### src/rtl/mips_pkg.sv
// Shared decode definitions for the MIPS issue stage: op classes, encodings,
// and pipeline timing constants.
package mips_pkg;

  localparam int unsigned REG_W = 5;
  localparam logic [REG_W-1:0] REG_RA = 5'd31;

  typedef enum logic [3:0] {
    OP_NOP   = 4'd0,
    OP_ADDU  = 4'd1,
    OP_SUBU  = 4'd2,
    OP_SLT   = 4'd3,
    OP_JR    = 4'd4,
    OP_ADDI  = 4'd5,
    OP_ADDIU = 4'd6,
    OP_ORI   = 4'd7,
    OP_LW    = 4'd8,
    OP_SW    = 4'd9,
    OP_BEQ   = 4'd10,
    OP_LUI   = 4'd11,
    OP_J     = 4'd12,
    OP_JAL   = 4'd13
  } op_e;

  localparam logic [5:0] OPC_SPECIAL = 6'b000000;
  localparam logic [5:0] OPC_ADDI    = 6'b001000;
  localparam logic [5:0] OPC_ADDIU   = 6'b001001;
  localparam logic [5:0] OPC_ORI     = 6'b001101;
  localparam logic [5:0] OPC_LW      = 6'b100011;
  localparam logic [5:0] OPC_SW      = 6'b101011;
  localparam logic [5:0] OPC_BEQ     = 6'b000100;
  localparam logic [5:0] OPC_LUI     = 6'b001111;
  localparam logic [5:0] OPC_J       = 6'b000010;
  localparam logic [5:0] OPC_JAL     = 6'b000011;

  localparam logic [5:0] FN_ADDU = 6'b100001;
  localparam logic [5:0] FN_SUBU = 6'b100011;
  localparam logic [5:0] FN_SLT  = 6'b101010;
  localparam logic [5:0] FN_JR   = 6'b001000;

  // Tuse: cycles after D before the operand is consumed.
  localparam int unsigned TUSE_BRANCH = 0;
  localparam int unsigned TUSE_ALU    = 1;
  localparam int unsigned TUSE_STORE  = 2;

  // Tnew: cycles after E entry before the result can be forwarded.
  localparam int unsigned TNEW_LINK = 0;
  localparam int unsigned TNEW_ALU  = 1;
  localparam int unsigned TNEW_LOAD = 2;

endpackage

### src/rtl/hazard_issue_unit_if.sv
// D-stage request/stall and D/E register outputs of the issue stage.
interface hazard_issue_unit_if
  import mips_pkg::*;
#(
  parameter int unsigned NREG = 32,
  parameter int unsigned TW   = 2
);
  localparam int unsigned RW = $clog2(NREG);

  logic          id_valid;
  logic [31:0]   id_instr;
  logic          flush;
  logic          stall;
  logic          e_valid;
  logic [31:0]   e_instr;
  op_e           e_op;
  logic [RW-1:0] e_a1;
  logic [RW-1:0] e_a2;
  logic [RW-1:0] e_a3;
  logic [TW-1:0] e_tnew;

  modport master (
    output id_valid, id_instr, flush,
    input  stall, e_valid, e_instr, e_op, e_a1, e_a2, e_a3, e_tnew
  );

  modport slave (
    input  id_valid, id_instr, flush,
    output stall, e_valid, e_instr, e_op, e_a1, e_a2, e_a3, e_tnew
  );

endinterface

### src/rtl/instr_class.sv
// Combinational instruction classifier: op class, register indices, which
// sources are read, their Tuse, and the destination Tnew.
module instr_class
  import mips_pkg::*;
#(
  parameter int unsigned TW = 2
) (
  input  logic [31:0]      instr,
  output op_e              op,
  output logic [REG_W-1:0] a1,
  output logic [REG_W-1:0] a2,
  output logic [REG_W-1:0] a3,
  output logic             use1,
  output logic             use2,
  output logic [TW-1:0]    tuse1,
  output logic [TW-1:0]    tuse2,
  output logic [TW-1:0]    tnew,
  output logic             has_dst
);

  logic unused_shamt;
  assign unused_shamt = ^instr[10:6];

  always_comb begin
    op = OP_NOP;
    case (instr[31:26])
      OPC_SPECIAL: begin
        case (instr[5:0])
          FN_ADDU: op = OP_ADDU;
          FN_SUBU: op = OP_SUBU;
          FN_SLT:  op = OP_SLT;
          FN_JR:   op = OP_JR;
          default: op = OP_NOP;
        endcase
      end
      OPC_ADDI:  op = OP_ADDI;
      OPC_ADDIU: op = OP_ADDIU;
      OPC_ORI:   op = OP_ORI;
      OPC_LW:    op = OP_LW;
      OPC_SW:    op = OP_SW;
      OPC_BEQ:   op = OP_BEQ;
      OPC_LUI:   op = OP_LUI;
      OPC_J:     op = OP_J;
      OPC_JAL:   op = OP_JAL;
      default:   op = OP_NOP;
    endcase
  end

  always_comb begin
    a1      = instr[25:21];
    a2      = instr[20:16];
    a3      = '0;
    use1    = 1'b0;
    use2    = 1'b0;
    tuse1   = '0;
    tuse2   = '0;
    tnew    = '0;
    has_dst = 1'b0;
    case (op)
      OP_ADDU, OP_SUBU, OP_SLT: begin
        a3      = instr[15:11];
        use1    = 1'b1;
        use2    = 1'b1;
        tuse1   = TW'(TUSE_ALU);
        tuse2   = TW'(TUSE_ALU);
        tnew    = TW'(TNEW_ALU);
        has_dst = 1'b1;
      end
      OP_ADDI, OP_ADDIU, OP_ORI: begin
        a3      = instr[20:16];
        use1    = 1'b1;
        tuse1   = TW'(TUSE_ALU);
        tnew    = TW'(TNEW_ALU);
        has_dst = 1'b1;
      end
      OP_LUI: begin
        a3      = instr[20:16];
        tnew    = TW'(TNEW_ALU);
        has_dst = 1'b1;
      end
      OP_LW: begin
        a3      = instr[20:16];
        use1    = 1'b1;
        tuse1   = TW'(TUSE_ALU);
        tnew    = TW'(TNEW_LOAD);
        has_dst = 1'b1;
      end
      OP_SW: begin
        use1  = 1'b1;
        use2  = 1'b1;
        tuse1 = TW'(TUSE_ALU);
        tuse2 = TW'(TUSE_STORE);
      end
      OP_BEQ: begin
        use1  = 1'b1;
        use2  = 1'b1;
        tuse1 = TW'(TUSE_BRANCH);
        tuse2 = TW'(TUSE_BRANCH);
      end
      OP_JR: begin
        use1  = 1'b1;
        tuse1 = TW'(TUSE_BRANCH);
      end
      OP_JAL: begin
        a3      = REG_RA;
        tnew    = TW'(TNEW_LINK);
        has_dst = 1'b1;
      end
      default: ;
    endcase
  end

endmodule

### src/rtl/hazard_issue_unit.sv
// Decode/issue stage: scoreboard of in-flight destinations, RAW stall
// detection, D/E pipeline register and saturating stall counter.
module hazard_issue_unit
  import mips_pkg::*;
#(
  parameter int unsigned DEPTH = 3,
  parameter int unsigned NREG  = 32,
  parameter int unsigned TW    = 2,
  parameter int unsigned CNT_W = 16
) (
  input  logic             clk,
  input  logic             rst_n,
  hazard_issue_unit_if.slave bus,
  output logic [CNT_W-1:0] stall_count
);

  localparam int unsigned RW = $clog2(NREG);

  op_e              d_op;
  logic [REG_W-1:0] d_a1_raw, d_a2_raw, d_a3_raw;
  logic             d_use1, d_use2, d_has_dst;
  logic [TW-1:0]    d_tuse1, d_tuse2, d_tnew;
  logic [RW-1:0]    d_a1, d_a2, d_a3;

  instr_class #(.TW(TW)) u_instr_class (
    .instr   (bus.id_instr),
    .op      (d_op),
    .a1      (d_a1_raw),
    .a2      (d_a2_raw),
    .a3      (d_a3_raw),
    .use1    (d_use1),
    .use2    (d_use2),
    .tuse1   (d_tuse1),
    .tuse2   (d_tuse2),
    .tnew    (d_tnew),
    .has_dst (d_has_dst)
  );

  assign d_a1 = RW'(d_a1_raw);
  assign d_a2 = RW'(d_a2_raw);
  assign d_a3 = RW'(d_a3_raw);

  logic [DEPTH-1:0]         sb_valid;
  logic [DEPTH-1:0][RW-1:0] sb_dst;
  logic [DEPTH-1:0][TW-1:0] sb_tnew;

  logic hazard;
  logic issue;

  function automatic logic [TW-1:0] age(input logic [TW-1:0] t);
    return (t == '0) ? '0 : t - TW'(1);
  endfunction

  always_comb begin
    hazard = 1'b0;
    for (int unsigned k = 0; k < DEPTH; k++) begin
      if (sb_valid[k]) begin
        if (d_use1 && (d_a1 != '0) && (sb_dst[k] == d_a1) && (sb_tnew[k] > d_tuse1))
          hazard = 1'b1;
        if (d_use2 && (d_a2 != '0) && (sb_dst[k] == d_a2) && (sb_tnew[k] > d_tuse2))
          hazard = 1'b1;
      end
    end
  end

  assign bus.stall = bus.id_valid & hazard & ~bus.flush;
  assign issue     = bus.id_valid & ~hazard & ~bus.flush;

  // Entry 0 shadows the D/E register; older entries age by one per cycle.
  always_ff @(posedge clk or negedge rst_n) begin
    if (!rst_n) begin
      sb_valid <= '0;
      sb_dst   <= '0;
      sb_tnew  <= '0;
    end else begin
      sb_valid[0] <= issue & d_has_dst & (d_a3 != '0);
      sb_dst[0]   <= issue ? d_a3 : '0;
      sb_tnew[0]  <= (issue && d_has_dst) ? d_tnew : '0;
      for (int unsigned k = 1; k < DEPTH; k++) begin
        sb_valid[k] <= sb_valid[k-1];
        sb_dst[k]   <= sb_dst[k-1];
        sb_tnew[k]  <= age(sb_tnew[k-1]);
      end
    end
  end

  always_ff @(posedge clk or negedge rst_n) begin
    if (!rst_n) begin
      bus.e_valid <= 1'b0;
      bus.e_instr <= '0;
      bus.e_op    <= OP_NOP;
      bus.e_a1    <= '0;
      bus.e_a2    <= '0;
      bus.e_a3    <= '0;
      bus.e_tnew  <= '0;
    end else if (issue) begin
      bus.e_valid <= 1'b1;
      bus.e_instr <= bus.id_instr;
      bus.e_op    <= d_op;
      bus.e_a1    <= d_a1;
      bus.e_a2    <= d_a2;
      bus.e_a3    <= d_a3;
      bus.e_tnew  <= d_tnew;
    end else begin
      bus.e_valid <= 1'b0;
      bus.e_instr <= '0;
      bus.e_op    <= OP_NOP;
      bus.e_a1    <= '0;
      bus.e_a2    <= '0;
      bus.e_a3    <= '0;
      bus.e_tnew  <= '0;
    end
  end

  always_ff @(posedge clk or negedge rst_n) begin
    if (!rst_n)
      stall_count <= '0;
    else if (bus.stall && (stall_count != '1))
      stall_count <= stall_count + CNT_W'(1);
  end

endmodule

### src/flat_wrapper.sv
// flat-port wrapper written by rule: the top's interface ports become plain ports
module hazard_issue_unit_flat import mips_pkg::*;
#(
  parameter int unsigned DEPTH = 3,
  parameter int unsigned NREG  = 32,
  parameter int unsigned TW    = 2,
  parameter int unsigned CNT_W = 16
)
  (clk, rst_n, stall_count, bus_id_valid, bus_id_instr, bus_flush, bus_stall, bus_e_valid, bus_e_instr, bus_e_op, bus_e_a1, bus_e_a2, bus_e_a3, bus_e_tnew);
  hazard_issue_unit_if #(.NREG(NREG), .TW(TW)) bus_i ();
  input  logic clk;
  input  logic rst_n;
  output logic [CNT_W-1:0] stall_count;
  input wire logic [$bits(bus_i.id_valid)-1:0] bus_id_valid;
  input wire logic [$bits(bus_i.id_instr)-1:0] bus_id_instr;
  input wire logic [$bits(bus_i.flush)-1:0] bus_flush;
  output wire logic [$bits(bus_i.stall)-1:0] bus_stall;
  output wire logic [$bits(bus_i.e_valid)-1:0] bus_e_valid;
  output wire logic [$bits(bus_i.e_instr)-1:0] bus_e_instr;
  output wire logic [$bits(bus_i.e_op)-1:0] bus_e_op;
  output wire logic [$bits(bus_i.e_a1)-1:0] bus_e_a1;
  output wire logic [$bits(bus_i.e_a2)-1:0] bus_e_a2;
  output wire logic [$bits(bus_i.e_a3)-1:0] bus_e_a3;
  output wire logic [$bits(bus_i.e_tnew)-1:0] bus_e_tnew;
  assign bus_i.id_valid = bus_id_valid;
  assign bus_i.id_instr = bus_id_instr;
  assign bus_i.flush = bus_flush;
  assign bus_stall = bus_i.stall;
  assign bus_e_valid = bus_i.e_valid;
  assign bus_e_instr = bus_i.e_instr;
  assign bus_e_op = bus_i.e_op;
  assign bus_e_a1 = bus_i.e_a1;
  assign bus_e_a2 = bus_i.e_a2;
  assign bus_e_a3 = bus_i.e_a3;
  assign bus_e_tnew = bus_i.e_tnew;
  hazard_issue_unit #(.DEPTH(DEPTH), .NREG(NREG), .TW(TW), .CNT_W(CNT_W)) u_core (.clk(clk), .rst_n(rst_n), .bus(bus_i), .stall_count(stall_count));
endmodule
### config.mk
export PLATFORM = asap7
export DESIGN_NAME = hazard_issue_unit_flat
export DESIGN_NICKNAME = d
export VERILOG_FILES = /design/src/rtl/mips_pkg.sv /design/src/rtl/hazard_issue_unit_if.sv /design/src/rtl/instr_class.sv /design/src/rtl/hazard_issue_unit.sv /design/src/flat_wrapper.sv
export SDC_FILE = /design/constraint.sdc
export NUM_CORES = 1
export LEC_CHECK = 0
export ABC_AREA = 1
export BUFFER_PORTS_ARGS = -buffer_cell BUFx4_ASAP7_75t_R
export CAP_MARGIN = 40
export CORE_MARGIN = 1
export CORE_UTILIZATION = 30
export CORNER = WC
export CTS_CLUSTER_DIAMETER = 20
export CTS_CLUSTER_SIZE = 14
export DETAILED_ROUTE_END_ITERATION = 16
export PLACE_DENSITY_LB_ADDON = 0.15
export SETUP_SLACK_MARGIN = 40.0
export SLEW_MARGIN = 40
export SYNTH_ARGS = -nofsm -noshare
export SYNTH_HDL_FRONTEND = slang
export SYNTH_SLANG_ARGS = --single-unit
### constraint.sdc
# times in ps, capacitances in fF
create_clock -name clk -period 1515 [get_ports clk]
set_input_delay 151.5 -clock clk [delete_from_list [all_inputs] [get_ports clk]]
set_output_delay 151.5 -clock clk [all_outputs]
set_load 2 [all_outputs]
# [After elaboration in Yosys (flattened, before gate mapping)]
# Index checks and enable logic that the tools add are counted.
[classes] muxes=28 eq_ne=32 magnitude_cmp=6 n_addsub=3 bitwise=8 reduce_logical=29
[op_table] op="$pmux W4 S10" count=1
[op_table] op="$mux W32" count=1
[op_table] op="$eq A5 B5 Y1" count=6
[op_table] op="$eq A6 B4 Y1 const B" count=5
[op_table] op="$eq A6 B6 Y1 const B" count=5
[op_table] op="$eq A4 B4 Y1 const B" count=5
[op_table] op="$add A16 B1 Y16 const B" count=1
[op_table] op="$eq A4 B3 Y1 const B" count=4
[op_table] op="$logic_and A1 B1 Y1" count=16
[op_table] op="$ne A16 B16 Y1 const B" count=1
[op_table] op="$mux W5" count=3
[op_table] op="$pmux W5 S3" count=1
[op_table] op="$reduce_bool A5 Y1" count=3
[op_table] op="$mux W1" count=14
[op_table] op="$eq A6 B2 Y1 const B" count=2
[op_table] op="$pmux W3 S4" count=1
[op_table] op="$reduce_or A10 Y1" count=1
[op_table] op="$reduce_or A5 Y1" count=2
[op_table] op="$reduce_or A9 Y1" count=1
[op_table] op="$eq A4 B2 Y1 const B" count=2
[op_table] op="$mux W2" count=4
[op_table] op="$pmux W2 S2" count=2
[op_table] op="$reduce_or A8 Y1" count=1
[op_table] op="$reduce_or A7 Y1" count=1
[op_table] op="other kinds (11)" count=23
[word_totals] elab_cells=120 regBits=89 inputBits=36 out_inout_bits=71

# [Depth between registers and ports, before layout]
# Gate-level depths: netlist (run 1).
[logic_depth] word_depth=23 ltp_mapped=19 mapped_depth_nobuf=17

# [Hierarchy]
# From an unflattened synthesis (run 1), not the netlist that was laid out.
[unflattened] hier_cells=580 area_unflattened_um2=83.689
[modules_own_cells] mod="hazard_issue_unit" n_inst=1 seq_area_each_um2=33.738 cells_each=469 area_per_inst_um2=71.879
[modules_own_cells] mod="instr_class" n_inst=1 seq_area_each_um2=0.000 cells_each=111 area_per_inst_um2=11.810

# [Least setup slack after synthesis (run 1)]
# Ideal clock, no wire load.
[synth_timing] path_type="input to output" startpoint="in bus_id_instr[26]" endpoint="out bus_stall" required_ps=1363.5 t_arrival_ps=608.1 slack_ps=755.4 path_buffers=2 cell_stages=14 path_cell_list="BUFx6f -> AND2x2 -> NAND3x1 -> NAND2x2 -> NOR2x2 -> INVx3 -> AOI21x1 -> NOR2x1 -> AOI21x1 -> NAND2x1 -> AOI21x1 -> NOR2x2 -> AOI21x1 -> BUFx4f"
[synth_via] elab_chain_cells=19 word_cells_on_any_way=60 classes_between="order compare (6); eq/ne (19); mux (14); bitwise (2); reduce/logical (19)"
[synth_rtl] element="from (decl)" line_no="flat_wrapper.sv:15" rtl="input wire logic [$bits(bus_i.id_instr)-1:0] bus_id_instr;"
[synth_rtl] element="$eq A6 B2 Y1, or another cell as far along" line_no="instr_class.sv:26" rtl="case (instr[31:26])"
[synth_rtl] element="$pmux W4 S10 (*)" line_no="instr_class.sv:26"
[synth_rtl] element="parallel branches: the longest is 14 deep, another holds $gt A2 B1 Y1"
[synth_rtl] element="$mux W1 (*)" line_no="hazard_issue_unit.sv:57" rtl="if (sb_valid[k]) begin"
[synth_rtl] element="$and A1 B1 Y1 (*) (2 in series)" line_no="hazard_issue_unit.sv:66" rtl="assign bus.stall = bus.id_valid & hazard & ~bus.flush;"
[synth_rtl] element="to (decl)" line_no="flat_wrapper.sv:17" rtl="output wire logic [$bits(bus_i.stall)-1:0] bus_stall;"
# Every way passes the cells marked *.

# [Worst setup path after layout (run 1)]
[layout_timing] startpoint="in bus_id_instr[28]" endpoint="out bus_stall"
# Same word-level chain as after synthesis.

==> out/results.md, run 1 <==
Floorplan
• 17.7 um — overall die height
• 107 — IO Pins
• 246 um^2 — Core ar.
• 0.302 — starting density of the core
• 58 — number of standard-cell rows in the floorplan
• 17.7 um — die boundary width
• 315 um^2 — total die area

Place
• 106 — IO buf count
• 0.525 — placer's final routability congestion estimate
• 1190 um — final HPWL from detailed placement

Timing
• 0 ps — total negative setup slack
• 0.446 — worst max-slew margin expressed relative to the limit
• 177 ps — transition at the pin with the smallest max-transition slack
• 1050 MHz — Highest Clock Rate
• 0 — number of setup violations in the final report
• 950 ps — minimum clock period after layout
• 0 — number of hold-slack violations in the final timing report
• 0 — Slew Viols, Final
• false — RSZ-0062 raised after global routing
• 7.42 ps — largest clock skew in the final design
• 0.627 — Final period util

Setup path
• 100 ps — largest stage delay on the critical path
• 1364 ps — required time of the critical path
• buffers and inverters — Crit path max-delay family
• input port to output port — type of the worst setup path
• 798 ps — data arrival at the endpoint of the critical path
• BUFx2_ASAP7_75t_R — cell with the biggest individual delay on the critical path
• AOI21x1_ASAP7_75t_R — most repeated library cell on the critical path
• input port — startpoint kind of the worst setup timing path
• 21 — highest net fanout along the worst path
• 4 — number of buffer and inverter instances along the worst setup path
• BUFx4 > INVx3 > NAND2x2 > NOR3x2 > NOR2x2 > NAND3x1 > NOR2x2 > AOI21x1 > NOR2x1 > AOI21x1 > NAND2x1 > AOI21x1 > NOR2x2 > AOI21x1 > BUFx2 > BUFx4 — series of cell instances along the critical path
• output port — nature of the critical path endpoint

Clocking
• 2 — buffers from clock root to sink, at most
• 0 — number of resized instances in the post-cts repair step
• done — clock tree from TritonCTS
• 9 — CTS buffer count
• 0 — number of buffers inserted by post-CTS setup repair
• 40 ps — clock-pin slew on the worst setup and hold paths
• 0 — number of buffers inserted for hold repair after clock tree synthesis
• BUFx4_ASAP7_75t_R — Clock Tree Root
• 3 — number of H-tree levels
• 77 — Sinks on Clock Net
• 96 ps — source-to-sink clock delay at the later pin of the worst-skew pair

Final layout
• 734 — net count reported at finish
• BUFx4_ASAP7_75t_R — commonest non-fill, non-tap cell in the layout
• 115 x BUFx4_ASAP7_75t_R, 112 x INVx1_ASAP7_75t_R, 77 x DFFASRHQNx1_ASAP7_75t_R, 77 x TIEHIx1_ASAP7_75t_R, 38 x AND2x4_ASAP7_75t_R — top library cells by usage in the layout, fill and taps aside
• 0.371 — utilization after layout
• 22.7% — synth-to-layout area growth
• 0.351 — layout cell share with drive strength beyond 1
• 0 — diode insertion count for antenna repair

Worst hold path
• input port to asynchronous set/reset pin — type of the most critical hold path

Synth
• 0.392 — sequential element share of the synthesized area
• 77 — flip-flop and latch count after synthesis
• 0.120 — Compound-Gate Fraction of Synth Area
• 41 — Synth cell types
• 0.140 um^2 — average cell area after synthesis
• 1 — yosys warns
• 74.4 um^2 — mapped cell area
• 0.310 — post-synthesis share of cell area spent on and, or, nand and nor gates
• 0 — post-synthesis adder-cell area fraction
• 530 — post-synthesis cell count
• 0.0496 — xor-xnor portion of the synthesized cell area
• simple AND/OR/NAND/NOR gates — dominant combinational cell family by area after synthesis

Power
• 0.239 — Comb pwr share
• 29.3 uW — net switching power of the design
• 0.376 — sw frac
• 47.6 uW — internal power
• 0.000366 V — maximum vdd ir drop
• 855 nW/um^2 — Power Density
• 0.382 — clock share of power
• 0.380 — Seq pwr share
• 1.11 uW — Static Leakage

Routing
• 1.82 um — wire length per cell after detailed routing
• 567 um — M2 routed wirelength after detailed routing
• 0 — Residual DRC
• 81 um — M4 WL post-DR
• 0 — antenna-violating nets left
• 73 — violation count after the first detailed-routing iteration
• 1490 um — post-detailed-routing wire length
• 4689 — Vias
• 5.73 — routed via count divided by cell count
• 4 — number of search-and-repair iterations in the first detailed-routing pass
• 777 um — amount of wire on M3 after detailed routing

Global route
• 0 — global route overflow
• 48 — largest net degree at the start of global routing
• 0.0600 — total track usage
• 2410 um — first-pass GRT wire length
• 4786 — number of global-route vias before repair

Flow run
• 0 — Max-cap violations

Status
• finished, final reports clean — status

[sequential cells by signal, summed over array words and instances (netlist names)]
signal              cells
u_core.bus.e_instr     32
u_core.sb_tnew          4
u_core.sb_dst          10
u_core.bus.e_op         4
u_core.bus.e_valid      1
u_core.bus.e_tnew       2
u_core.bus.e_a3         5
u_core.stall_count     16
u_core.sb_valid         3
[per-layer routing]
layer,up-vias,share of wire,track usage
M4,79,0.054,0.0197
M7,-,0,0
M5,0,0.044,0.0202
M6,0,0,0
M1,1853,-,-
M2,2563,0.38,0.124
M3,194,0.52,0.128
[worst reg2reg max path, delay by kind of cell (launching register included)]
family / cells / stage delay, ps
AO/OA/AOI/OAI: 1 / 28
buffers and inverters: 2 / 98
flip-flops: 1 / 125
AND/OR/NAND/NOR: 13 / 498
[cell usage after synthesis]
| master | n | share of area |
|---|---|---|
| INVx1_ASAP7_75t_R | 112 | 0.066 |
| DFFASRHQNx1_ASAP7_75t_R | 77 | 0.39 |
| AND2x4_ASAP7_75t_R | 38 | 0.074 |
| NAND2x1_ASAP7_75t_R | 36 | 0.042 |
| NOR2x1_ASAP7_75t_R | 35 | 0.041 |
| AOI21x1_ASAP7_75t_R | 26 | 0.041 |
| BUFx2_ASAP7_75t_R | 23 | 0.023 |
| NAND3x1_ASAP7_75t_R | 23 | 0.050 |
| OAI21x1_ASAP7_75t_R | 22 | 0.034 |
| AND2x2_ASAP7_75t_R | 18 | 0.021 |
| XOR2x2_ASAP7_75t_R | 14 | 0.030 |
| NOR2x2_ASAP7_75t_R | 10 | 0.020 |
| AND3x1_ASAP7_75t_R | 9 | 0.011 |
| XNOR2x2_ASAP7_75t_R | 9 | 0.019 |
| AO21x1_ASAP7_75t_R | 8 | 0.0094 |
| AOI22x1_ASAP7_75t_R | 7 | 0.014 |
| NAND2x2_ASAP7_75t_R | 7 | 0.014 |
| OR3x1_ASAP7_75t_R | 7 | 0.0082 |
| BUFx12f_ASAP7_75t_R | 5 | 0.018 |
| INVx2_ASAP7_75t_R | 5 | 0.0039 |
| AND4x1_ASAP7_75t_R | 4 | 0.0055 |
| BUFx6f_ASAP7_75t_R | 4 | 0.0078 |
| INVx3_ASAP7_75t_R | 4 | 0.0039 |
| OA22x2_ASAP7_75t_R | 3 | 0.0059 |
| AND5x1_ASAP7_75t_R | 2 | 0.0031 |
| AOI221x1_ASAP7_75t_R | 2 | 0.0055 |
| BUFx3_ASAP7_75t_R | 2 | 0.0024 |
| NOR3x1_ASAP7_75t_R | 2 | 0.0043 |
| OA211x2_ASAP7_75t_R | 2 | 0.0031 |
| OR4x1_ASAP7_75t_R | 2 | 0.0027 |
| OR5x1_ASAP7_75t_R | 2 | 0.0031 |
| AND3x4_ASAP7_75t_R | 1 | 0.0027 |
| AO22x1_ASAP7_75t_R | 1 | 0.0018 |
| AOI211x1_ASAP7_75t_R | 1 | 0.0024 |
| BUFx4f_ASAP7_75t_R | 1 | 0.0016 |
| INVx4_ASAP7_75t_R | 1 | 0.0012 |
| NAND3x2_ASAP7_75t_R | 1 | 0.0039 |
| NOR3x2_ASAP7_75t_R | 1 | 0.0039 |
| OA21x2_ASAP7_75t_R | 1 | 0.0014 |
| OAI22x1_ASAP7_75t_R | 1 | 0.0020 |
| TIEHIx1_ASAP7_75t_R | 1 | 0.00059 |
[through the flow]
step / cell area [um^2] / cells / hold slack [ps] / total power, uW / setup slack, ps
4_1_cts: 90.6 / 815 / 79.0 / 78.8 / 562
3_5_place_dp: 88.6 / 799 / 82.3 / 49.0 / 564
6_report: 91.3 / 819 / 53.4 / 78.0 / 565
3_3_place_gp: 88.3 / 796 / 81.2 / 48.9 / 570
2_1_floorplan: 77.7 / 606 / 73.2 / 43.2 / 755
5_1_grt: 91.3 / 819 / 44.8 / 81.8 / 533
[kinds of logic after synthesis]
family | after synthesis
flip-flops | 77
other | 1
AND/OR/NAND/NOR | 198
AO/OA/AOI/OAI | 74
XOR/XNOR | 23
buffers and inverters | 157
[power by group through the flow]
stage	logic (uW)	clock network, uW	registers [uW]
floorplan	12.7	0	30.4
global placement	18.3	0	30.5
detailed placement	18.4	0	30.5
CTS	18.5	30.7	29.6
global route	19.7	32.4	29.7
finish	18.6	29.8	29.6
[cell type report]
class	instances	area, um^2
clock buffer	9	0.919
clock inverter	7	1.11
fill	1252	155
inverter	122	5.57
multi-input combinational	295	35.7
sequential	77	29.2
tap	116	3.38
tie	77	3.37
timing repair buffer	116	12.0
[worst paths after layout]
path                                                   start                            endpoint  slack, ps  cells after the start
setup reg to reg           u_core.stall_count[0]$_DFFE_PN0P_  u_core.stall_count[13]$_DFFE_PN0P_        740                     16
setup / recovery                            bus_id_instr[28]                           bus_stall        565                     16
hold / removal                                         rst_n    u_core.bus.e_instr[22]$_DFF_PN0_         53                      1
hold reg to reg               u_core.bus.e_tnew[0]$_DFF_PN0_         u_core.sb_tnew[3]$_DFF_PN0_         77                      1
min in group clk              u_core.bus.e_tnew[0]$_DFF_PN0_         u_core.sb_tnew[3]$_DFF_PN0_         77                      1
max in group asynchronous                              rst_n    u_core.bus.e_instr[27]$_DFF_PN0_       1340                      2
No activity file was read; power rests on OpenSTA's default activity.
==> inputs of run 2 (changes only) <==
--- a/config.mk
+++ b/config.mk
@@ -5,7 +5,7 @@
 export SDC_FILE = /design/constraint.sdc
 export NUM_CORES = 1
 export LEC_CHECK = 0
-export ABC_AREA = 1
+export ABC_AREA = 0
 export BUFFER_PORTS_ARGS = -buffer_cell BUFx4_ASAP7_75t_R
 export CAP_MARGIN = 40
 export CORE_MARGIN = 1
==> constraint.sdc (replaced) <==
# times in ps, capacitances in fF
create_clock -name clk -period 760 [get_ports clk]
set_input_delay 76 -clock clk [delete_from_list [all_inputs] [get_ports clk]]
set_output_delay 76 -clock clk [all_outputs]
set_load 2 [all_outputs]
==> out/results.md, run 2 <==
Status
• finished, final reports clean — status

Synth
• 428 — post-synthesis cell count, -19%
• 77 — flip-flop and latch count after synthesis, unchanged
• 90 x INVx1_ASAP7_75t_R, 77 x DFFASRHQNx1_ASAP7_75t_R, 50 x AND2x2_ASAP7_75t_R — cell types with the highest counts after synthesis
• DFFASRHQNx1_ASAP7_75t_R 47%, XNOR2x2_ASAP7_75t_R 7.3%, AND2x2_ASAP7_75t_R 7.1%, INVx1_ASAP7_75t_R 6.4%, XOR2x2_ASAP7_75t_R 4.1% — main area contributors after synthesis
• 0.471 — top-area cell type share of the netlist area, +0.0789
• DFFASRHQNx1_ASAP7_75t_R — Synth Flop Type
• 61.9 um^2 — mapped cell area, -17%
• INVx1_ASAP7_75t_R — most used standard cell by instance count after synthesis
• 0.145 um^2 — average cell area after synthesis, +3.1%
• DFFASRHQNx1_ASAP7_75t_R — post-synth top area cell
• 1 — yosys warns, unchanged
• 0.471 — sequential element share of the synthesized area, +0.0789
• 35 — Synth cell types, -15%
• 1.00 — async set or reset register ratio after synthesis, unchanged

Routing
• 100 um — M4 WL post-DR, +23%
• 80 — violation count after the first detailed-routing iteration, +9.6%
• 6.05 — routed via count divided by cell count, +5.8%
• 0 — Residual DRC, unchanged
• 4305 — Vias, -8.2%
• 1.93 um — wire length per cell after detailed routing, +5.8%
• 1370 um — post-detailed-routing wire length, -8.1%
• 565 um — M2 routed wirelength after detailed routing, -0.35%
• 622 um — amount of wire on M3 after detailed routing, -20%
• 0 — antenna-violating nets left, unchanged
• 3 — number of search-and-repair iterations in the first detailed-routing pass, -1

Clocking
• 39 ps — clock-pin slew on the worst setup and hold paths, about the same
• 95 ps — source-to-sink clock delay at the later pin of the worst-skew pair, about the same
• done — clock tree from TritonCTS
• 9 — CTS buffer count, unchanged
• 3 — number of H-tree levels, unchanged
• BUFx4_ASAP7_75t_R — Clock Tree Root
• 77 — Sinks on Clock Net, unchanged
• 2 — buffers from clock root to sink, at most, unchanged

Final layout
• BUFx4_ASAP7_75t_R — commonest non-fill, non-tap cell in the layout
• 711 — Non-Filler Instances, -13%
• 32 — flip-flop count of the largest register, all copies and words added, unchanged
• u_core.bus.e_instr x32, u_core.stall_count x16, u_core.sb_dst x10 — registers with the most flip-flops
• 29.3% — synth-to-layout area growth
• 638 — net count reported at finish, -13%
• u_core.bus.e_instr — most flop-heavy register
• 0 — diode insertion count for antenna repair, unchanged
• 115 x BUFx4_ASAP7_75t_R, 90 x INVx1_ASAP7_75t_R, 77 x DFFASRHQNx1_ASAP7_75t_R, 77 x TIEHIx1_ASAP7_75t_R, 50 x AND2x2_ASAP7_75t_R — top library cells by usage in the layout, fill and taps aside
• 80.1 um^2 — post-route cell area, -12%
• 0.412 — layout cell share with drive strength beyond 1, +0.0605

Setup path
• BUFx4 > OR4x1 > OR5x1 > AOI21x1 > BUFx2 > OA21x2 > OR5x1 > AOI21x1 > AO211x2 > AND2x2 > BUFx4 — series of cell instances along the critical path
• output port — nature of the critical path endpoint
• input port to output port — type of the worst setup path
• OR5x1_ASAP7_75t_R — cell with the biggest individual delay on the critical path
• 12 — highest net fanout along the worst path, -43%
• input port — startpoint kind of the worst setup timing path
• 92 ps — largest stage delay on the critical path, -8 ps
• 684 ps — required time of the critical path, -679 ps
• 622 ps — data arrival at the endpoint of the critical path, -176 ps

Floorplan
• 16.4 um — overall die height, -7.8%
• 107 — IO Pins, unchanged
• 16.4 um — die boundary width, -7.8%
• 201 um^2 — Core ar., -18%
• 52 — number of standard-cell rows in the floorplan, -10%
• 0.308 — starting density of the core, +0.00599
• 268 um^2 — total die area, -15%

Place
• 77.2 um^2 — Area after DPL, -13%
• 25.3 ps — Worst Setup Slack post-DPL, -538 ps
• 1080 um — final HPWL from detailed placement, -9.7%
• 106 — IO buf count, unchanged
• 0.561 — placer's final routability congestion estimate, +6.8%
• 689 — Cells after DPL, -14%

Global route
• 0.0631 — total track usage, +0.00310
• 4116 — number of global-route vias before repair, -14%
• 0 — global route overflow, unchanged
• 2110 um — first-pass GRT wire length, -12%
• 49 — largest net degree at the start of global routing, +2.1%

Timing
• 0.918 — Final period util
• 698 ps — minimum clock period after layout
• 0 ps — total negative setup slack, unchanged
• 0 — Slew Viols, Final, unchanged
• 1430 MHz — Highest Clock Rate
• 16.9 ps — hold slack, -36.5 ps
• 0 — number of setup violations in the final report, unchanged
• 143 ps — transition at the pin with the smallest max-transition slack, -34.1 ps
• 0.553 — worst max-slew margin expressed relative to the limit, +0.106
• 0 — number of hold-slack violations in the final timing report, unchanged
• false — RSZ-0062 raised after global routing
• 62.1 ps — worst setup slack after layout, -503 ps
• 7.00 ps — largest clock skew in the final design, -0.423 ps

Power
• 0.394 — Seq pwr share, +0.014
• 0.418 — clock share of power, +0.036
• 0.334 — sw frac, -0.0424
• 0.187 — Comb pwr share, -0.052
• 1990 nW/um^2 — Power Density, +130%
• 105 uW — internal power, +120%
• 0.000941 V — maximum vdd ir drop, +160%
• 53.3 uW — net switching power of the design, +82%
• 0.939 uW — Static Leakage, -15%

Worst hold path
• input port to flip-flop — type of the most critical hold path

Flow run
• 0 — Max-cap violations, unchanged

## run 2: worst paths after layout
kind	startpoint	end	slack (ps)	cells after the start
max reg2reg	u_core.stall_count[2]$_DFFE_PN0P_	u_core.stall_count[12]$_DFFE_PN0P_	64	9
max in group asynchronous	rst_n	u_core.stall_count[1]$_DFFE_PN0P_	617	4
min	bus_id_instr[8]	u_core.bus.e_instr[8]$_DFF_PN0_	17	2
max	bus_id_instr[31]	bus_stall	62	11
min reg2reg	u_core.sb_valid[1]$_DFF_PN0_	u_core.sb_valid[2]$_DFF_PN0_	81	1
min in group asynchronous	rst_n	u_core.bus.e_instr[12]$_DFF_PN0_	25	3
## run 2: cell type report
class / instances / area, um^2
Multi-Input combinational cell: 229 / 26.3
Clock inverter: 5 / 0.787
Timing Repair Buffer: 118 / 12.2
Fill cell: 1038 / 121
Sequential cell: 77 / 29.2
Tap cell: 104 / 3.03
Inverter: 90 / 3.94
Tie cell: 77 / 3.37
Clock buffer: 11 / 1.33
## run 2: worst max-delay path: cells and delay by family
family / cells / cell delay (ps)
AOI/OAI and AO/OA: 4 / 164
and+or+nand+nor: 4 / 234
buffers and inverters: 3 / 144
## run 2: kinds of logic (layout without fill, tap and decap cells)
family,Yosys count,after routing,share of synthesized area
buffers and inverters,121,224,0.103
flip-flops,77,77,0.471
other,1,77,0.000706
AO/OA/AOI/OAI,46,46,0.0942
AND/OR/NAND/NOR,137,137,0.212
XOR/XNOR,44,44,0.114
adder cells (fa/ha/maj),2,2,0.00424
## run 2: what timing repair did
action	4_1_cts	5_1_grt
hold buffers	0	2
setup buffers	0	2
setup endpoints to repair	0	1
endpoints found under the hold margin	0	4
resized for setup	0	0
## run 2: power groups by stage
stage	logic [uW]	clock network [uW]	registers (uW)
2_1_floorplan	17.3	0	64.7
3_5_place_dp	29.3	0	64.9
6_report	29.9	66.8	62.9
3_3_place_gp	29.1	0	64.9
5_1_grt	31.6	71.4	63.0
4_1_cts	29.3	68.2	62.9
## run 2: metal layers
layer | GRT usage | share of wire
M2 | 0.148 | 0.41
M6 | 0 | 0
M4 | 0.0162 | 0.073
M5 | 0.0306 | 0.059
M3 | 0.117 | 0.45
M7 | 0 | 0
## run 2: stage by stage
step            util  power [uW]
6_report       0.399         160
5_1_grt        0.399         166
4_1_cts        0.395         161
3_5_place_dp   0.384        94.2
3_3_place_gp   0.384        94.1
2_1_floorplan      -        82.1
==> inputs of run 3 (changes only) <==
--- a/config.mk
+++ b/config.mk
@@ -14,6 +14,7 @@
 export CTS_CLUSTER_DIAMETER = 20
 export CTS_CLUSTER_SIZE = 14
 export DETAILED_ROUTE_END_ITERATION = 16
+export MAX_ROUTING_LAYER = M5
 export PLACE_DENSITY_LB_ADDON = 0.15
 export SETUP_SLACK_MARGIN = 40.0
 export SLEW_MARGIN = 40
==> out/results.md, run 3 (synthesis results as in run 2) <==
Clocking
• 9 — CTS buffer count, unchanged
• 0 — number of resized instances in the post-cts repair step, unchanged
• 37 ps — clock-pin slew on the worst setup and hold paths, -2 ps
• 95 ps — source-to-sink clock delay at the later pin of the worst-skew pair, about the same
• 3 — number of H-tree levels, unchanged
• 77 — Sinks on Clock Net, unchanged
• 2 — buffers from clock root to sink, at most, unchanged
• done — clock tree from TritonCTS
• BUFx4_ASAP7_75t_R — Clock Tree Root

Final layout
• 115 x BUFx4_ASAP7_75t_R, 90 x INVx1_ASAP7_75t_R, 77 x DFFASRHQNx1_ASAP7_75t_R, 77 x TIEHIx1_ASAP7_75t_R, 50 x AND2x2_ASAP7_75t_R — top library cells by usage in the layout, fill and taps aside
• u_core.bus.e_instr x32, u_core.stall_count x16, u_core.sb_dst x10 — registers with the most flip-flops
• 0.397 — utilization after layout, -0.00167
• 28.8% — synth-to-layout area growth
• BUFx4_ASAP7_75t_R — commonest non-fill, non-tap cell in the layout
• 0 — diode insertion count for antenna repair, unchanged
• u_core.bus.e_instr — most flop-heavy register
• 32 — flip-flop count of the largest register, all copies and words added, unchanged
• 79.8 um^2 — post-route cell area, -0.42%
• 1025 — filler cell count in the final layout, -1.3%
• 639 — net count reported at finish, +0.16%
• 0.413 — layout cell share with drive strength beyond 1, +0.000967

Floorplan
• 16.4 um — die boundary width, unchanged
• 268 um^2 — total die area, unchanged
• 16.4 um — overall die height, unchanged
• 0.308 — starting density of the core, unchanged
• 201 um^2 — Core ar., unchanged
• 107 — IO Pins, unchanged
• 52 — number of standard-cell rows in the floorplan, unchanged

Power
• 0.328 — sw frac, -0.00620
• 0.000744 V — maximum vdd ir drop, -21%
• 0.936 uW — Static Leakage, -0.29%
• 50.0 uW — net switching power of the design, -6.2%
• 0.390 — clock share of power, -0.028
• 1910 nW/um^2 — Power Density, -4.0%
• 0.197 — Comb pwr share, +0.010
• 0.413 — Seq pwr share, +0.019
• 102 uW — internal power, -3.6%

Setup path
• simple AND/OR/NAND/NOR gates — Crit path max-delay family
• 763 ps — data arrival at the endpoint of the critical path, +141 ps
• 9 — worst r2r path cells, unchanged
• OR4x1 > OR4x1 > OR3x1 > OR2x2 > OR5x1 > OR3x1 > AND5x1 > AND2x2 > XNOR2x2 — series of cell instances along the critical path
• 62 ps — setup slack of the worst register-to-register path, about the same
• 825 ps — required time of the critical path, +141 ps
• DFFASRHQNx1_ASAP7_75t_R — cell with the biggest individual delay on the critical path
• flip-flop — startpoint kind of the worst setup timing path
• 118 ps — largest stage delay on the critical path, +25 ps
• u_core.stall_count[2]$_DFFE_PN0P_ — reg2reg start
• flip-flop — nature of the critical path endpoint
• 13 — highest net fanout along the worst path, +1
• u_core.stall_count[12]$_DFFE_PN0P_ — worst reg2reg path endpoint
• 9 — number of cells on the critical path, -2
• flip-flop to flip-flop — type of the worst setup path
• 0 — number of buffer and inverter instances along the worst setup path, -3

Timing
• 7.27 ps — largest clock skew in the final design, +0.274 ps
• 0.918 — Final period util, about the same
• 1430 MHz — Highest Clock Rate, about the same
• 0 ps — total negative setup slack, unchanged
• 144 ps — transition at the pin with the smallest max-transition slack, +0.640 ps
• 0 — number of setup violations in the final report, unchanged
• 698 ps — minimum clock period after layout, -0.125 ps
• false — RSZ-0062 raised after global routing
• 62.2 ps — worst setup slack after layout, +0.125 ps
• 0.551 — worst max-slew margin expressed relative to the limit, -0.00200
• 0 — Slew Viols, Final, unchanged
• 0 — number of hold-slack violations in the final timing report, unchanged
• 18.5 ps — hold slack, +1.54 ps

Global route
• 2110 um — first-pass GRT wire length, about the same
• 49 — largest net degree at the start of global routing, unchanged
• 0 — global route overflow, unchanged
• 0.0821 — total track usage, +0.0190
• 4071 — number of global-route vias before repair, -1.1%

Routing
• 1370 um — post-detailed-routing wire length, -0.29%
• 1.92 um — wire length per cell after detailed routing, -0.43%
• 97 — violation count after the first detailed-routing iteration, +21%
• 0 — Residual DRC, unchanged
• 4 — number of search-and-repair iterations in the first detailed-routing pass, +1
• 4278 — Vias, -0.63%
• 6.01 — routed via count divided by cell count, -0.77%
• 0 — antenna-violating nets left, unchanged

Place
• 106 — IO buf count, unchanged
• 0.599 — placer's final routability congestion estimate, +6.8%
• 77.2 um^2 — Area after DPL, unchanged
• 1080 um — final HPWL from detailed placement, about the same
• 27.5 ps — Worst Setup Slack post-DPL, +2.20 ps

Worst hold path
• u_core.bus.e_instr[8]$_DFF_PN0_ — hold endpoint
• bus_id_instr[8] — source of the worst hold timing path
• 2 — depth of the worst hold-timing path, unchanged
• input port to flip-flop — type of the most critical hold path

Status
• finished, final reports clean — status

Flow run
• 0 — Max-cap violations, unchanged

-- run 3: cell types whose count changed in the layout (fill, tap and decap cells not counted), sizes merged --
cell | before | now
BUF | 129 | 131
CKINVDC | 1 | 0
-- run 3: how the worst max path moves through the flow --
stage,from,end,slack [ps]
detailed placement,bus_id_instr[31],u_core.bus.e_instr[25]$_DFF_PN0_,28
global placement,bus_id_instr[31],u_core.stall_count[6]$_DFFE_PN0P_,32
floorplan,bus_id_instr[30],u_core.stall_count[2]$_DFFE_PN0P_,96
finish,u_core.stall_count[2]$_DFFE_PN0P_,u_core.stall_count[12]$_DFFE_PN0P_,62
CTS,bus_id_instr[31],bus_stall,55
global route,bus_id_instr[31],bus_stall,44
-- run 3: layer usage --
metal,part of all wire,vias to the layer above,wire length [um],GRT usage
M1,-,1633,-,-
M2,0.40,2351,552,0.148
M3,0.46,225,626,0.115
M4,0.075,69,103,0.0176
M5,0.061,0,83,0.0308
M6,0,0,0,-
M7,0,-,0,-
-- run 3: timing repair --
action / CTS / global route
setup buffers: 0 / 3
hold buffers: 0 / 2
endpoints found under the hold margin: 0 / 4
setup endpoints to repair: 0 / 1
-- run 3: per-stage QoR --
stage | total power (uW) | std cells
after floorplan | 82.1 | 504
after global placement | 94.1 | 689
after detailed placement | 94.2 | 689
after CTS | 153 | 705
after global routing | 159 | 712
final | 153 | 712
-- run 3: power groups by stage --
| stage | clock, uW | sequential (uW) | combinational [uW] |
|---|---|---|---|
| final | 59.5 | 63.0 | 30.0 |
| after global routing | 64.0 | 63.0 | 31.7 |
| after CTS | 61.1 | 63.0 | 29.3 |
| after detailed placement | 0 | 64.9 | 29.3 |
| after global placement | 0 | 64.9 | 29.1 |
| after floorplan | 0 | 64.7 | 17.3 |
-- run 3: cell type report --
type                       count  area [um^2]  share of cell area
clock buffer                  12         1.27              0.0159
tap                          104         3.03              0.0380
multi-input combinational    229         26.3               0.330
timing repair buffer         119         12.3               0.154
tie                           77         3.37              0.0422
clock inverter                 4        0.379             0.00475
inverter                      90         3.94              0.0494
sequential                    77         29.2               0.366
